`src/rtl/dmem_arb_pkg.sv`:
```
// Shared types and constants for the data-memory arbiter.
package dmem_arb_pkg;

    localparam int unsigned NUM_REQ = 2;
    localparam int unsigned REQ_CPU = 0;
    localparam int unsigned REQ_DMA = 1;

    // IDLE: no owner; OWN0/OWN1: requester holds the memory via lock
    typedef enum logic [1:0] {
        IDLE = 2'd0,
        OWN0 = 2'd1,
        OWN1 = 2'd2
    } arb_state_e;

endpackage

```
`src/rtl/dmem_arb_rr.sv`:
```
// Two-way grant selection with a last-granted pointer for round-robin ties.
// DMEM_ARB_FIXED_PRIO_EN: requester 0 always wins a tie (pointer not consulted).
module dmem_arb_rr
    import dmem_arb_pkg::*;
(
    input  logic               clk,
    input  logic               rst_n,
    input  logic [NUM_REQ-1:0] req,
    input  logic [NUM_REQ-1:0] allow,
    output logic [NUM_REQ-1:0] gnt_c
);

    logic               last_gnt_q;
    logic               last_gnt_d;
    logic [NUM_REQ-1:0] elig;

    // Pick at most one eligible requester; pointer tracks the latest grant
    always_comb begin
        elig       = req & allow;
        gnt_c      = '0;
        last_gnt_d = last_gnt_q;
        if (elig == 2'b11) begin
`ifdef DMEM_ARB_FIXED_PRIO_EN
            gnt_c[REQ_CPU] = 1'b1;
`else
            if (last_gnt_q) gnt_c[REQ_CPU] = 1'b1;
            else            gnt_c[REQ_DMA] = 1'b1;
`endif
        end else begin
            gnt_c = elig;
        end
        if (gnt_c[REQ_CPU])      last_gnt_d = 1'b0;
        else if (gnt_c[REQ_DMA]) last_gnt_d = 1'b1;
    end

    // Pointer resets to 1 so requester 0 wins the first tie
    always_ff @(posedge clk or negedge rst_n) begin
        if (!rst_n) last_gnt_q <= 1'b1;
        else        last_gnt_q <= last_gnt_d;
    end

endmodule

```
`src/rtl/dmem_arbiter.sv`:
```
// Two-port arbiter in front of the single-port data memory: one access per
// cycle, lockable ownership for bursts, registered read response.
// DMEM_ARB_FIXED_PRIO_EN: fixed priority to requester 0 instead of round-robin.
module dmem_arbiter
    import dmem_arb_pkg::*;
#(
    parameter int unsigned ADDR_W = 10,
    parameter int unsigned DATA_W = 32
) (
    input  logic              clk,
    input  logic              rst_n,
    input  logic              req0,
    input  logic              we0,
    input  logic [ADDR_W-1:0] addr0,
    input  logic [DATA_W-1:0] wdata0,
    input  logic              lock0,
    input  logic              req1,
    input  logic              we1,
    input  logic [ADDR_W-1:0] addr1,
    input  logic [DATA_W-1:0] wdata1,
    input  logic              lock1,
    output logic              gnt0,
    output logic              gnt1,
    output logic              rvalid0,
    output logic              rvalid1,
    output logic [DATA_W-1:0] rdata0,
    output logic [DATA_W-1:0] rdata1,
    output logic              mem_we,
    output logic [ADDR_W-1:0] mem_addr,
    output logic [DATA_W-1:0] mem_wd,
    input  logic [DATA_W-1:0] mem_rd
);

    arb_state_e         state_q, state_d;
    logic [NUM_REQ-1:0] allow;
    logic [NUM_REQ-1:0] gnt_c;
    logic [NUM_REQ-1:0] rvalid_q, rvalid_d;
    logic [DATA_W-1:0]  rdata0_q, rdata0_d;
    logic [DATA_W-1:0]  rdata1_q, rdata1_d;

    dmem_arb_rr u_rr (
        .clk   (clk),
        .rst_n (rst_n),
        .req   ({req1, req0}),
        .allow (allow),
        .gnt_c (gnt_c)
    );

    assign gnt0 = gnt_c[REQ_CPU];
    assign gnt1 = gnt_c[REQ_DMA];

    // Ownership FSM: restricts eligibility while a requester holds the lock
    always_comb begin
        state_d = state_q;
        allow   = '0;
        case (state_q)
            IDLE: begin
                allow = 2'b11;
                if (gnt0 && lock0)      state_d = OWN0;
                else if (gnt1 && lock1) state_d = OWN1;
            end
            OWN0: begin
                allow = 2'b01;
                if (!req0 || (gnt0 && !lock0)) state_d = IDLE;
            end
            OWN1: begin
                allow = 2'b10;
                if (!req1 || (gnt1 && !lock1)) state_d = IDLE;
            end
            default: state_d = IDLE;
        endcase
        // No grants while reset is asserted
        if (!rst_n) allow = '0;
    end

    // Route the granted requester onto the memory port
    always_comb begin
        mem_we   = 1'b0;
        mem_addr = '0;
        mem_wd   = '0;
        if (gnt0) begin
            mem_we   = we0;
            mem_addr = addr0;
            mem_wd   = wdata0;
        end else if (gnt1) begin
            mem_we   = we1;
            mem_addr = addr1;
            mem_wd   = wdata1;
        end
    end

    // Response: valid follows every grant; data only for reads
    always_comb begin
        rvalid_d = gnt_c;
        rdata0_d = (gnt0 && !we0) ? mem_rd : '0;
        rdata1_d = (gnt1 && !we1) ? mem_rd : '0;
    end

    // State and response registers
    always_ff @(posedge clk or negedge rst_n) begin
        if (!rst_n) begin
            state_q  <= IDLE;
            rvalid_q <= '0;
            rdata0_q <= '0;
            rdata1_q <= '0;
        end else begin
            state_q  <= state_d;
            rvalid_q <= rvalid_d;
            rdata0_q <= rdata0_d;
            rdata1_q <= rdata1_d;
        end
    end

    assign rvalid0 = rvalid_q[REQ_CPU];
    assign rvalid1 = rvalid_q[REQ_DMA];
    assign rdata0  = rdata0_q;
    assign rdata1  = rdata1_q;

endmodule

```
`config.mk`:
```
export PLATFORM = asap7
export DESIGN_NAME = dmem_arbiter
export DESIGN_NICKNAME = d
export VERILOG_FILES = /design/src/rtl/dmem_arb_pkg.sv /design/src/rtl/dmem_arb_rr.sv /design/src/rtl/dmem_arbiter.sv
export SDC_FILE = /design/constraint.sdc
export NUM_CORES = 1
export LEC_CHECK = 0
export ABC_AREA = 0
export BUFFER_PORTS_ARGS = -buffer_cell BUFx4_ASAP7_75t_R
export CAP_MARGIN = 20
export CORE_ASPECT_RATIO = 1.4
export CORE_MARGIN = 2.5
export CORE_UTILIZATION = 47
export CORNER = TC
export CTS_CLUSTER_SIZE = 25
export DETAILED_ROUTE_END_ITERATION = 10
export PLACE_DENSITY = 0.87
export SLEW_MARGIN = 20
export SYNTH_ARGS = -nofsm -noshare
export SYNTH_HDL_FRONTEND = slang
export SYNTH_HIERARCHICAL = 1
export SYNTH_MINIMUM_KEEP_SIZE = 0
export SYNTH_SLANG_ARGS = --single-unit
```
`constraint.sdc`:
```
# times in ps, capacitances in fF
create_clock -name clk -period 690 [get_ports clk]
set_input_delay 34.5 -clock clk [delete_from_list [all_inputs] [get_ports clk]]
set_output_delay 34.5 -clock clk [all_outputs]
set_load 1 [all_outputs]
```
Yosys cells after proc, flatten, opt, wreduce, memory -nomap -nowiden
Cells that the tools add are included.

word-level totals
  register bits after elaboration = 69
  input bits = 124
  word-level logic and storage cells = 49
  output and inout port bits = 111

cells by class
  equality and inequality tests = 6
  bitwise logic cells = 1
  reduce and logical (&&, ||, !) cells = 17
  multiplexer cells = 20

operators with widths
  kind                                                  number
  2-to-1 mux 32 bit                                     4
  2-to-1 mux 10 bit                                     2
  2-to-1 mux 2 bit                                      6
  case mux 2 bit (3 select lines)                       2
  logical AND 1 bit                                     6
  zero test 1 bit                                       6
  2-to-1 mux 1 bit                                      6
  equality test 2 bit (second input constant)           2
  != test 2 bit (second input constant)                 2
  != test 3 bit (second input constant)                 1
  AND reduction 3 bit                                   1
  bitwise AND 2 bit                                     1
  equality test 2 x 1 -> 1 bit (second input constant)  1
  zero test 2 bit                                       1
  logical OR 1 bit                                      2
  nonzero test 2 bit                                    1

Logic depth before layout (Yosys ltp)
Gate-level depths: netlist of run 1.

  depth after elaboration = 10
  mapped depth = 7
  mapped depth without buffers = 6

Modules after synthesis
Netlist of run 1, hierarchy kept.

by module, submodules not included
  module        sequential area each (um^2)  area an instance (um^2)  cells each  times used
  dmem_arbiter  25.777                       44.002                   281         1
  dmem_arb_rr   0.379                        1.123                    9           1

Worst setup path before layout of run 1
OpenSTA, ideal clock, no wires.

  kind = reg2out
  from = register state_q[0]
  to = output port mem_addr[0]
  cell stages (with the launch flop) = 7
  slack = 418.9 ps
  arrival = 236.6 ps
  data required time = 655.5 ps
  path through = DFFASRHQNx1 > AND2x2 > OA211x2 > BUFx6f > AND2x4 > BUFx6f > AO22x2

between the ends
  word-level cells in the longest chain between the ends = 8
  elaborated cells on any way between the ends = 10

RTL lines
  what                                         line                 RTL
  start, declared                              dmem_arbiter.sv:34   arb_state_e state_q, state_d;
  start signal, assigned                       dmem_arbiter.sv:107  state_q <= state_d;
  equality test 2 bit (tied with other cells)  dmem_arbiter.sv:56   case (state_q)
  case mux 2 bit (3 select lines) *            dmem_arbiter.sv:56
  2-to-1 mux 2 bit *                           dmem_arbiter.sv:73   if (!rst_n) allow = '0;
  via allow[1]                                 dmem_arbiter.sv:35   logic [NUM_REQ-1:0] allow;
  bitwise AND 2 bit *                          dmem_arb_rr.sv:19    elig = req & allow;
  equality test 2 bit                          dmem_arb_rr.sv:22    if (elig == 2'b11) begin
  2-to-1 mux 2 bit *                           dmem_arb_rr.sv:22
  via gnt1                                     dmem_arbiter.sv:23   output logic gnt1,
  2-to-1 mux 10 bit *                          dmem_arbiter.sv:85   end else if (gnt1) begin
  2-to-1 mux 10 bit *                          dmem_arbiter.sv:81   if (gnt0) begin
  end, declared                                dmem_arbiter.sv:29   output logic [ADDR_W-1:0] mem_addr,

The timed path passes the listed nets; every way through them passes the cells marked *.

Worst setup path after layout of run 1
  from = input port rst_n
  to = output port mem_wd[3]

between the ends
  word-level cells in the longest chain between the ends = 6

RTL lines
  what                 line                RTL
  start, declared      dmem_arbiter.sv:11  input logic rst_n,
  2-to-1 mux 2 bit *   dmem_arbiter.sv:73
  via allow[1]         dmem_arbiter.sv:35
  bitwise AND 2 bit *  dmem_arb_rr.sv:19
  equality test 2 bit  dmem_arb_rr.sv:22
  2-to-1 mux 2 bit *   dmem_arb_rr.sv:22
  2-to-1 mux 32 bit    dmem_arbiter.sv:85
  2-to-1 mux 32 bit *  dmem_arbiter.sv:81
  end, declared        dmem_arbiter.sv:30  output logic [DATA_W-1:0] mem_wd,

Marks and branches as above.

==> results of run 1 <==
-- area by class of cell --
| type | count | area, um2 | area share |
|---|---|---|---|
| clock buffers | 13 | 1.68 | 0.0219 |
| clock inverters | 2 | 0.160 | 0.00209 |
| inverters | 73 | 3.21 | 0.0418 |
| multi-input cells | 124 | 13.7 | 0.178 |
| flip-flops and latches | 69 | 26.2 | 0.341 |
| well taps | 84 | 2.45 | 0.0319 |
| tie cells | 69 | 3.02 | 0.0393 |
| repair buffers | 268 | 26.4 | 0.344 |
-- timing repair --
action                    in CTS  in global routing
resized for setup              0                  0
setup buffers                  0                  0
hold buffers                  32                  1
hold endpoints to repair      64                 11
-- flip-flops by register name (all words and copies together), names as in the netlist --
signal,flops
rdata0,32
rdata1,32
rvalid_q,2
state_q,2
u_rr/last_gnt_q,1
-- synthesized netlist by cell type (all sizes together) --
| master | instances |
|---|---|
| DFFASRHQN | 69 |
| BUF | 22 |
| AND3 | 66 |
| NAND2 | 5 |
| TIEHI | 2 |
| AO21 | 1 |
| OA21 | 2 |
| INV | 73 |
| OA221 | 1 |
| AND2 | 3 |
| AO22 | 42 |
| OA211 | 4 |
-- logic make-up (layout without fill, tap and decap cells) --
logic type	count (synthesis)	in the layout	share of synthesized area
simple gates	74	74	0.146
flops	69	69	0.580
other cells	2	69	0.00194
compound gates	50	50	0.157
buf+inv	95	356	0.115
-- metal layers --
metal / part of all wire / up-vias / GRT usage / wire, um
M3: 0.41 / 377 / 0.155 / 671
M4: 0.26 / 121 / 0.119 / 428
M7: 0 / - / 0 / 0
M2: 0.22 / 2024 / 0.111 / 351
M1: - / 1518 / - / -
M5: 0.10 / 0 / 0.0595 / 164
M6: 0 / 0 / 0 / 0
-- layout by cell type (no fill, tap or decap), types with 2 or more instances in the layout --
master,Yosys,layout
AND2x2,2,2
AND3x1,66,66
AO22x1,2,2
AO22x2,40,40
BUFx10,0,2
BUFx2,15,33
BUFx4,0,243
BUFx8,0,2
DFFASRHQNx1,69,69
INVx1,72,72
NAND2x1,4,4
OA211x2,4,4
OA21x2,2,2
TIEHIx1,2,69
-- through the flow --
step                      setup WS [ps]  hold slack (ps)  area (um2)  utilization  power [W]
after floorplan                     419             7.83        48.1            -   0.000140
after global placement              267             62.8        72.5        0.779   0.000193
after detailed placement            263             63.0        72.5        0.779   0.000195
after CTS                           254             1.02        76.6        0.823   0.000281
after global routing                210             8.46        76.7        0.824   0.000290
final                               198           -0.294        76.7        0.824   0.000280
-- where the power goes --
part           internal (W)  total [W]  switching (W)
combinational     0.0000650   0.000108      0.0000426
sequential        0.0000834  0.0000878     0.00000442
clock             0.0000463  0.0000847      0.0000384
total              0.000195   0.000280      0.0000854
-- path summary, 6_finish.rpt --
path | cells past startpoint | to
worst max-delay path | 7 | mem_wd[3]
worst min-delay path | 2 | rdata0[26]
worst max register to register | 5 | rdata0[28]
worst min register to register | 2 | u_rr/last_gnt_q
max in group asynchronous | 2 | u_rr/last_gnt_q
min in group clk | 3 | rdata1[22]
==> metrics.yaml, run 1 <==
yosys:
  synth_area_leaders: "DFFASRHQNx1 (58%), AO22x2 (13%), AND3x1 (13%)"
  ys_seq_area_frac: 0.580
  synth.avg_cell_area_um2: 0.156
  synth_cell_types: 18
  yosys_warnings: 33
  synth_top_cell_area_share: 0.580
  yosysTopAreaCell: "DFFASRHQNx1"
  synth_area_um2: 45.1
  ys_ff_latch: 69
  syn_inst: 290
sta:
  drv_slew: 0
  period_needed_ps: 492
  fin_skew_ps: 3.32
  fmax_mhz: 2030
  hold_violations: 1
  tns_ps: 0
  grt_setup_unrepaired: "false"
  period_share: 0.713
  slew_headroom: 0.294
  timing.hold.ws_ps: -0.294
  finalSetupViolations: 0
  worst_slew_pin_slew_ps: 226
pwr:
  irDropWorstVdd_mv: 1.53
  p_leak_nw: 66.4
  pwr_density_cell_nw_per_um2: 3650
final_layout:
  fin_cells: 702
  nFillCells: 401
  nets: 738
  n_antenna_cell: 0
  layout-drive-gt1-share: 0.542
  syn2layout_area_growth_pct: 70.0
cts:
  clkLatencyLatePin_ps: 61
  clock_sink_count: 69
  cts_tree: "built"
  clk_pin_slew_ps: 22
  clock-root-buffer: "BUFx4"
  clk_path_buf_depth: 2
  cts-htree-levels: 3
  cts_buffers: 9
setup_path:
  cp_top_family: "simple AND/OR/NAND/NOR gates"
  slowest_stage: "OA211x2"
  crit_top_cell: "BUFx4"
  path_cells: "BUFx2, BUFx4, AND2x2, OA211x2, AND2x4, AO22x2, BUFx4"
  critPathBufInv: 3
  r2r_setup_slack_ps: 362
  cp.arrival_ps: 457
  required_ps: 656
  crit_type: "in -> out"
  r2r_start: "state_q[0]"
  startpoint: "rst_n"
  startpoint_type: "input port"
  critical-path-max-stage-delay_ps: 86
  path_max_fanout: 71
  endpoint_kind: "output port"
global_routing:
  grt_overflow: 0
  track_usage: 0.0879
  grt_pass1_vias: 4048
  grt_pass1_wl_um: 2370
  grt_max_degree: 78
placement:
  routabilityCongestion: 0.559
  dp_hpwl_um: 1360
  dp_cells: 654
  port-buffer-count: 234
die:
  core_um2: 93.1
  io_pins: 235
  rows: 42
  die_w_um: 13.3
  initial_utilization: 0.485
  die_area_um2: 220
  dieHeight_um: 16.6
detailed_routing:
  vias: 4040
  drt-total-wl_um: 1620
  via_per_inst: 5.75
  drc_errors: 0
  wl_per_cell_um: 2.30
  antenna_left: 0
  drt_first_pass_iters: 4
  drt-initial-drc-count: 153
flow_run:
  maxCapViolCount: 0
outcome:
  violations: "negative hold slack"
  run_status: "finished, violations left"
min_path:
  hold_path_class: "in -> async"
No activity file was read; power rests on OpenSTA's default activity.
==> run 2, diff against run 1 <==
--- a/config.mk
+++ b/config.mk
@@ -5,16 +5,16 @@
 export SDC_FILE = /design/constraint.sdc
 export NUM_CORES = 1
 export LEC_CHECK = 0
-export ABC_AREA = 0
+export ABC_AREA = 1
 export BUFFER_PORTS_ARGS = -buffer_cell BUFx4_ASAP7_75t_R
 export CAP_MARGIN = 20
 export CORE_ASPECT_RATIO = 1.4
 export CORE_MARGIN = 2.5
-export CORE_UTILIZATION = 47
+export CORE_UTILIZATION = 40
 export CORNER = TC
 export CTS_CLUSTER_SIZE = 25
 export DETAILED_ROUTE_END_ITERATION = 10
-export PLACE_DENSITY = 0.87
+export PLACE_DENSITY = 0.78
 export SLEW_MARGIN = 20
 export SYNTH_ARGS = -nofsm -noshare
 export SYNTH_HDL_FRONTEND = slang
==> constraint.sdc (replaced) <==
# times in ps, capacitances in fF
create_clock -name clk -period 430 [get_ports clk]
set_input_delay 21.5 -clock clk [delete_from_list [all_inputs] [get_ports clk]]
set_output_delay 21.5 -clock clk [all_outputs]
set_load 1 [all_outputs]
==> run 2 against run 1 <==
Compared with the run above: the flow now finishes without violations; sequential power is 42% higher; register-to-register slack worse by 240 ps; die area is 13% higher; global-route usage is 0.38 points lower; largest power group unchanged.
==> metrics.yaml, run 2 <==
outcome:
  run_status: "finished clean"  # was finished, violations left
pwr:
  comb_power_share: 0.344  # was 0.384
  p_int_w: 0.000272  # was 0.000195 W
  p_switching_w: 0.000124  # was 0.0000854 W
  switching_share: 0.313  # was 0.305
  p_seq_frac: 0.317  # was 0.313
  irDropWorstVdd_mv: 1.67  # was 1.53 mV
  total_power_w: 0.000396  # was 0.000280 W
  p_leak_nw: 70.6  # was 66.4 nW
  pwr_density_cell_nw_per_um2: 4820  # was 3650 nW/um2
  clkPwrFrac: 0.339  # was 0.302
setup_path:
  r2r_start: "state_q[0]"  # unchanged
  path_depth: 7  # unchanged
  critical-path-max-stage-delay_ps: 78  # was 86 ps
  crit_type: "reg -> out"  # was in -> out
  critPathBufInv: 2  # was 3
  timing.reg2reg.worst_path_depth: 8  # was 5
  path_max_fanout: 43  # was 71
  required_ps: 409  # was 656 ps
  r2r-end: "state_q[1]"  # was rdata0[28]
  cp.arrival_ps: 370  # was 457 ps
  endpoint: "mem_wd[14]"  # was mem_wd[3]
  cp_top_family: "simple AND/OR/NAND/NOR gates"  # unchanged
  r2r_setup_slack_ps: 124  # was 362 ps
  slowest_stage: "DFFASRHQNx1"  # was OA211x2
  startpoint: "state_q[0]"  # was rst_n
  startpoint_type: "flop"  # was input port
  path_cells: "AND2x2, NAND2x2, INVx2, AOI21x1, NOR2x2, AO22x2, BUFx4"  # was BUFx2, BUFx4, AND2x2, OA211x2, AND2x4, AO22x2, BUFx4
  endpoint_kind: "output port"  # unchanged
detailed_routing:
  drc_errors: 0  # unchanged
  drt_first_pass_iters: 4  # unchanged
  drt-initial-drc-count: 106  # was 153
  drt-total-wl_um: 1790  # was 1620 um
  via_per_inst: 5.71  # was 5.75
  wl_per_cell_um: 2.32  # was 2.30 um
  antenna_left: 0  # unchanged
  vias: 4409  # was 4,040
sta:
  timing.hold.ws_ps: 6.05  # was -0.294 ps
  slew_headroom: 0.307  # was 0.294
  grt_setup_unrepaired: "false"  # unchanged
  period_share: 0.911
  drv_slew: 0  # unchanged
  hold_violations: 0  # was 1
  tns_ps: 0  # unchanged
  finalSetupViolations: 0  # unchanged
  period_needed_ps: 392
  fin_skew_ps: 3.45  # was 3.32 ps
  fmax_mhz: 2550
  worst_slew_pin_slew_ps: 222  # was 226 ps
yosys:
  synth_area_um2: 46.2  # was 45.1 um2
  synth_area_leaders: "DFFASRHQNx1 (57%), AO22x2 (13%), AND3x1 (12%)"  # was DFFASRHQNx1 (58%), AO22x2 (13%), AND3x1 (13%)
  async_flop_share: 1.00  # unchanged
  synth_top_cell_area_share: 0.566  # was 0.580
  synth_cell_types: 20  # was 18
  syn_inst: 298  # was 290
  ys_ff_latch: 69  # unchanged
  yosysTopAreaCell: "DFFASRHQNx1"  # unchanged
  yosys_warnings: 33  # unchanged
  yosysMostFrequentCell: "INVx1"  # unchanged
  ys.flop_type: "DFFASRHQNx1"  # unchanged
  ys_seq_area_frac: 0.566  # was 0.580
  synth.avg_cell_area_um2: 0.155  # was 0.156 um2
  synth_commonest_cells: "INVx1 (71), DFFASRHQNx1 (69), AND3x1 (64), AO22x2 (40), BUFx2 (13)"  # was INVx1 (72), DFFASRHQNx1 (69), AND3x1 (66), AO22x2 (40), BUFx2 (15)
placement:
  routabilityCongestion: 0.594  # was 0.559
  port-buffer-count: 234  # unchanged
  postPlaceCellArea_um2: 73.9  # was 72.5 um2
  dp_hpwl_um: 1440  # was 1360 um
final_layout:
  n_antenna_cell: 0  # unchanged
  layout-drive-gt1-share: 0.572  # was 0.542
  fin_area_um2: 82.1  # was 76.7 um2
  multi_input_area_um2: 14.5  # was 13.7 um2
  nFillCells: 545  # was 401
  seq_area_um2: 26.2  # unchanged
  nets: 799  # was 738
  final_common_cell: "BUFx4"  # unchanged
  syn2layout_area_growth_pct: 77.5  # was 70.0%
  final_cell_mix: "BUFx4 (243), BUFx2 (82), INVx1 (71), DFFASRHQNx1 (69), TIEHIx1 (69)"  # was BUFx4 (243), INVx1 (72), DFFASRHQNx1 (69), TIEHIx1 (69), AND3x1 (66)
die:
  die_area_um2: 250  # was 220 um2
  initial_utilization: 0.413  # was 0.485
  core_um2: 112  # was 93.1 um2
  io_pins: 235  # unchanged
  die_w_um: 14.1  # was 13.3 um
  rows: 46  # was 42
  dieHeight_um: 17.7  # was 16.6 um
global_routing:
  grt_overflow: 0  # unchanged
  track_usage: 0.0841  # was 0.0879
  grt_max_degree: 81  # was 78
  grt_pass1_wl_um: 2560  # was 2370 um
  grt_pass1_vias: 4255  # was 4,048
cts:
  cts-htree-levels: 3  # unchanged
  clock-root-buffer: "BUFx4"  # unchanged
  cts_buffers: 9  # unchanged
  clk_pin_slew_ps: 21  # was 22 ps
  clkLatencyLatePin_ps: 61  # about the same
  clock_sink_count: 69  # unchanged
  cts_tree: "built"  # unchanged
  clk_path_buf_depth: 2  # unchanged
min_path:
  hold_path_class: "in -> reg"  # was in -> async
flow_run:
  maxCapViolCount: 0  # unchanged
run 2: worst min path at each step:
stage | start | to | slack, ps | cells past startpoint
after floorplan | rst_n | u_rr/last_gnt_q | -5 | 0
after global placement | rst_n | state_q[1] | 22 | 1
after detailed placement | rst_n | state_q[1] | 22 | 1
after CTS | mem_rd[11] | rdata1[11] | 0.03 | 3
after global routing | rst_n | state_q[1] | 3 | 4
final | lock0 | state_q[0] | 6 | 4
run 2: area by class of cell:
class	instances	area share
well taps	92	0.0327
flip-flops and latches	69	0.319
repair buffers	321	0.373
clock buffers	14	0.0197
inverters	75	0.0407
tie cells	69	0.0368
clock inverters	2	0.00213
multi-input cells	130	0.176
run 2: cell families (layout without fill, tap and decap cells):
family          Yosys count  after routing  synth area share
compound gates           50             50             0.155
buf+inv                  97            412             0.120
flops                    69             69             0.566
simple gates             80             80             0.158
other cells               2             69           0.00189
run 2: timing repair:
item / in CTS / in global routing
hold buffers: 69 / 11
setup buffers: 0 / 0
resized for setup: 0 / 0
endpoints found under the hold margin: 68 / 22
run 2: through the flow:
| step | worst slack [ps] | util | instances |
|---|---|---|---|
| 2_1_floorplan | 163 | - | 365 |
| 3_3_place_gp | 112 | 0.659 | 672 |
| 3_5_place_dp | 109 | 0.659 | 672 |
| 4_1_cts | 38.0 | 0.720 | 757 |
| 5_1_grt | 22.7 | 0.733 | 772 |
| 6_report | 38.1 | 0.733 | 772 |
run 2: worst min-delay path: stages:
cell	delay (ps)
BUFx2	15
BUFx4	26
NAND2x1	12
OAI21x1	9
run 2: routing by layer:
| layer | wire length (um) | part of all wire | vias to the layer above | GRT usage |
|---|---|---|---|---|
| M6 | 0 | 0 | 0 | 0 |
| M1 | - | - | 1642 | - |
| M2 | 449 | 0.25 | 2272 | 0.118 |
| M3 | 758 | 0.42 | 413 | 0.150 |
| M7 | 0 | 0 | - | 0 |
| M4 | 501 | 0.28 | 80 | 0.126 |
| M5 | 79 | 0.044 | 2 | 0.0289 |
run 2: power by group through the flow:
stage          registers, W  clock network, W  logic [W]
2_1_floorplan      0.000128                 0  0.0000539
3_3_place_gp       0.000129                 0   0.000121
3_5_place_dp       0.000129                 0   0.000122
4_1_cts            0.000125          0.000134   0.000133
5_1_grt            0.000126          0.000141   0.000143
6_report           0.000125          0.000134   0.000136
==> run 3, diff against run 2 <==
--- a/config.mk
+++ b/config.mk
@@ -6,15 +6,16 @@
 export NUM_CORES = 1
 export LEC_CHECK = 0
 export ABC_AREA = 1
-export BUFFER_PORTS_ARGS = -buffer_cell BUFx4_ASAP7_75t_R
 export CAP_MARGIN = 20
 export CORE_ASPECT_RATIO = 1.4
 export CORE_MARGIN = 2.5
-export CORE_UTILIZATION = 40
+export CORE_UTILIZATION = 53
 export CORNER = TC
 export CTS_CLUSTER_SIZE = 25
 export DETAILED_ROUTE_END_ITERATION = 10
-export PLACE_DENSITY = 0.78
+export DONT_BUFFER_PORTS = 1
+export MAX_ROUTING_LAYER = M5
+export PLACE_DENSITY = 0.73
 export SLEW_MARGIN = 20
 export SYNTH_ARGS = -nofsm -noshare
 export SYNTH_HDL_FRONTEND = slang
==> run 3 against run 2 <==
Compared with the run above: count of clock-buffer cells in the layout fell by 3; global-route usage up 2.3 points; cell count shrank 24%; critical endpoint is now mem_addr[9]; via count down 17%; critical path type unchanged; clock skew up 0.40 ps.
==> metrics.yaml, run 3 (same netlist as run 2, synthesis figures left out) <==
cts:
  clk_path_buf_depth: 2  # unchanged
  cts_tree: "built"  # unchanged
  clk_pin_slew_ps: 22  # was 21 ps
  clock-root-buffer: "BUFx4"  # unchanged
  cts_buffers: 9  # unchanged
  clock_sink_count: 69  # unchanged
  cts-htree-levels: 3  # unchanged
  clkLatencyLatePin_ps: 62  # was 61 ps
sta:
  period_share: 0.833  # was 0.911
  drv_slew: 0  # unchanged
  hold_violations: 0  # unchanged
  tns_ps: 0  # unchanged
  grt_setup_unrepaired: "false"  # unchanged
  worst_slew_pin_slew_ps: 240  # was 222 ps
  period_needed_ps: 358  # was 392 ps
  fmax_mhz: 2790  # was 2550 MHz
  slew_headroom: 0.251  # was 0.307
  finalWorstSetupSlack_ps: 71.7  # was 38.1 ps
  finalSetupViolations: 0  # unchanged
  fin_skew_ps: 3.86  # was 3.45 ps
flow_run:
  maxCapViolCount: 0  # unchanged
final_layout:
  final_common_cell: "BUFx2"  # was BUFx4
  nets: 624  # was 799
  post-route-util: 0.732  # was 0.733
  n_antenna_cell: 0  # unchanged
  layout-drive-gt1-share: 0.424  # was 0.572
  final_cell_mix: "BUFx2 (142), INVx1 (71), DFFASRHQNx1 (69), TIEHIx1 (69), AND3x1 (64)"  # was BUFx4 (243), BUFx2 (82), INVx1 (71), DFFASRHQNx1 (69), TIEHIx1 (69)
  syn2layout_area_growth_pct: 33.9  # was 77.5%
die:
  die_w_um: 12.9  # was 14.1 um
  initial_utilization: 0.547  # was 0.413
  core_um2: 84.6  # was 112 um2
  rows: 40  # was 46
  dieHeight_um: 16.1  # was 17.7 um
  io_pins: 235  # unchanged
  die_area_um2: 207  # was 250 um2
setup_path:
  required_ps: 409  # about the same
  startpoint_type: "flop"  # unchanged
  endpoint_kind: "output port"  # unchanged
  crit_type: "reg -> out"  # unchanged
  cp.arrival_ps: 337  # was 370 ps
  path_max_fanout: 43  # unchanged
pwr:
  p_leak_nw: 40.2  # was 70.6 nW
  clkPwrFrac: 0.376  # was 0.339
  p_seq_frac: 0.374  # was 0.317
  comb_power_share: 0.249  # was 0.344
  p_switching_w: 0.000118  # was 0.000124 W
  irDropWorstVdd_mv: 2.12  # was 1.67 mV
  p_int_w: 0.000216  # was 0.000272 W
  switching_share: 0.353  # was 0.313
  pwr_density_cell_nw_per_um2: 5410  # was 4820 nW/um2
global_routing:
  grt_max_degree: 81  # unchanged
  grt_pass1_vias: 3429  # was 4,255
  grt_pass1_wl_um: 2050  # was 2560 um
  grt_overflow: 0  # unchanged
  track_usage: 0.107  # was 0.0841
detailed_routing:
  drt_first_pass_iters: 4  # unchanged
  drc_errors: 0  # unchanged
  wl_m4_um: 360  # was 501 um
  antenna_left: 0  # unchanged
  vias: 3666  # was 4,409
  dr_wl_m3_um: 672  # was 758 um
  drt-initial-drc-count: 96  # was 106
  drt-total-wl_um: 1570  # was 1790 um
  via_per_inst: 6.27  # was 5.71
  wl_per_cell_um: 2.68  # was 2.32 um
  wl_m2_um: 356  # was 449 um
placement:
  port-buffer-count: 0  # was 234
  pre_cts_ws_ps: 130  # was 109 ps
  dp_hpwl_um: 1100  # was 1440 um
  routabilityCongestion: 0.578  # was 0.594
min_path:
  hold_path_class: "in -> reg"  # unchanged
outcome:
  run_status: "finished clean"  # unchanged
run 3: power by group through the flow:
stage / clock [W] / combinational (W) / sequential, W
6_report: 0.000126 / 0.0000835 / 0.000125
5_1_grt: 0.000133 / 0.0000879 / 0.000126
3_3_place_gp: 0 / 0.0000541 / 0.000129
2_1_floorplan: 0 / 0.0000539 / 0.000128
3_5_place_dp: 0 / 0.0000547 / 0.000129
4_1_cts: 0.000126 / 0.0000739 / 0.000125
run 3: path summary, 6_finish.rpt:
| kind | startpoint | to | slack [ps] | depth (start not counted) |
|---|---|---|---|---|
| min | req1 | u_rr/last_gnt_q | 4 | 4 |
| max in group asynchronous | rst_n | rdata0[31] | 345 | 5 |
| min in group asynchronous | rst_n | u_rr/last_gnt_q | 7 | 4 |
| max | state_q[0] | mem_addr[9] | 72 | 6 |
| min reg2reg | state_q[1] | state_q[0] | 99 | 3 |
| max reg2reg | state_q[0] | state_q[1] | 109 | 9 |
run 3: metrics by stage:
stage               std cells  power (W)  cell area (um2)  hold WS, ps
global route              585   0.000346             61.9         2.50
floorplan                 365   0.000182             49.2        -5.17
finish                    585   0.000335             61.9         4.05
global placement          425   0.000183             49.5         2.17
detailed placement        425   0.000183             49.5         2.02
CTS                       542   0.000325             58.8        -44.2
run 3: cell type report:
class | count | area, um2
Tap cell | 80 | 2.33
Tie cell | 69 | 3.02
Multi-Input combinational cell | 130 | 14.5
Clock inverter | 5 | 0.408
Inverter | 75 | 3.34
Sequential cell | 69 | 26.2
Fill cell | 349 | 22.6
Timing Repair Buffer | 146 | 10.9
Clock buffer | 11 | 1.27
run 3: timing repair:
action                                 CTS  global route
endpoints found under the hold margin  136            25
hold buffers                           101            43
setup buffers                            0             0
run 3: per-layer routing:
layer / part of all wire / vias up / GRT usage
M4: 0.23 / 136 / 0.0921
M7: 0 / - / -
M2: 0.23 / 1795 / 0.111
M3: 0.43 / 443 / 0.152
M1: - / 1292 / -
M5: 0.11 / 0 / 0.0585
M6: 0 / 0 / -
run 3: critical path: stages (launching register included):
cell and delay (ps):
DFFASRHQNx1 78, AND2x2 36, NAND2x2 15, INVx2 8
AOI21x1 21, NOR2x2 59, AO22x1 52
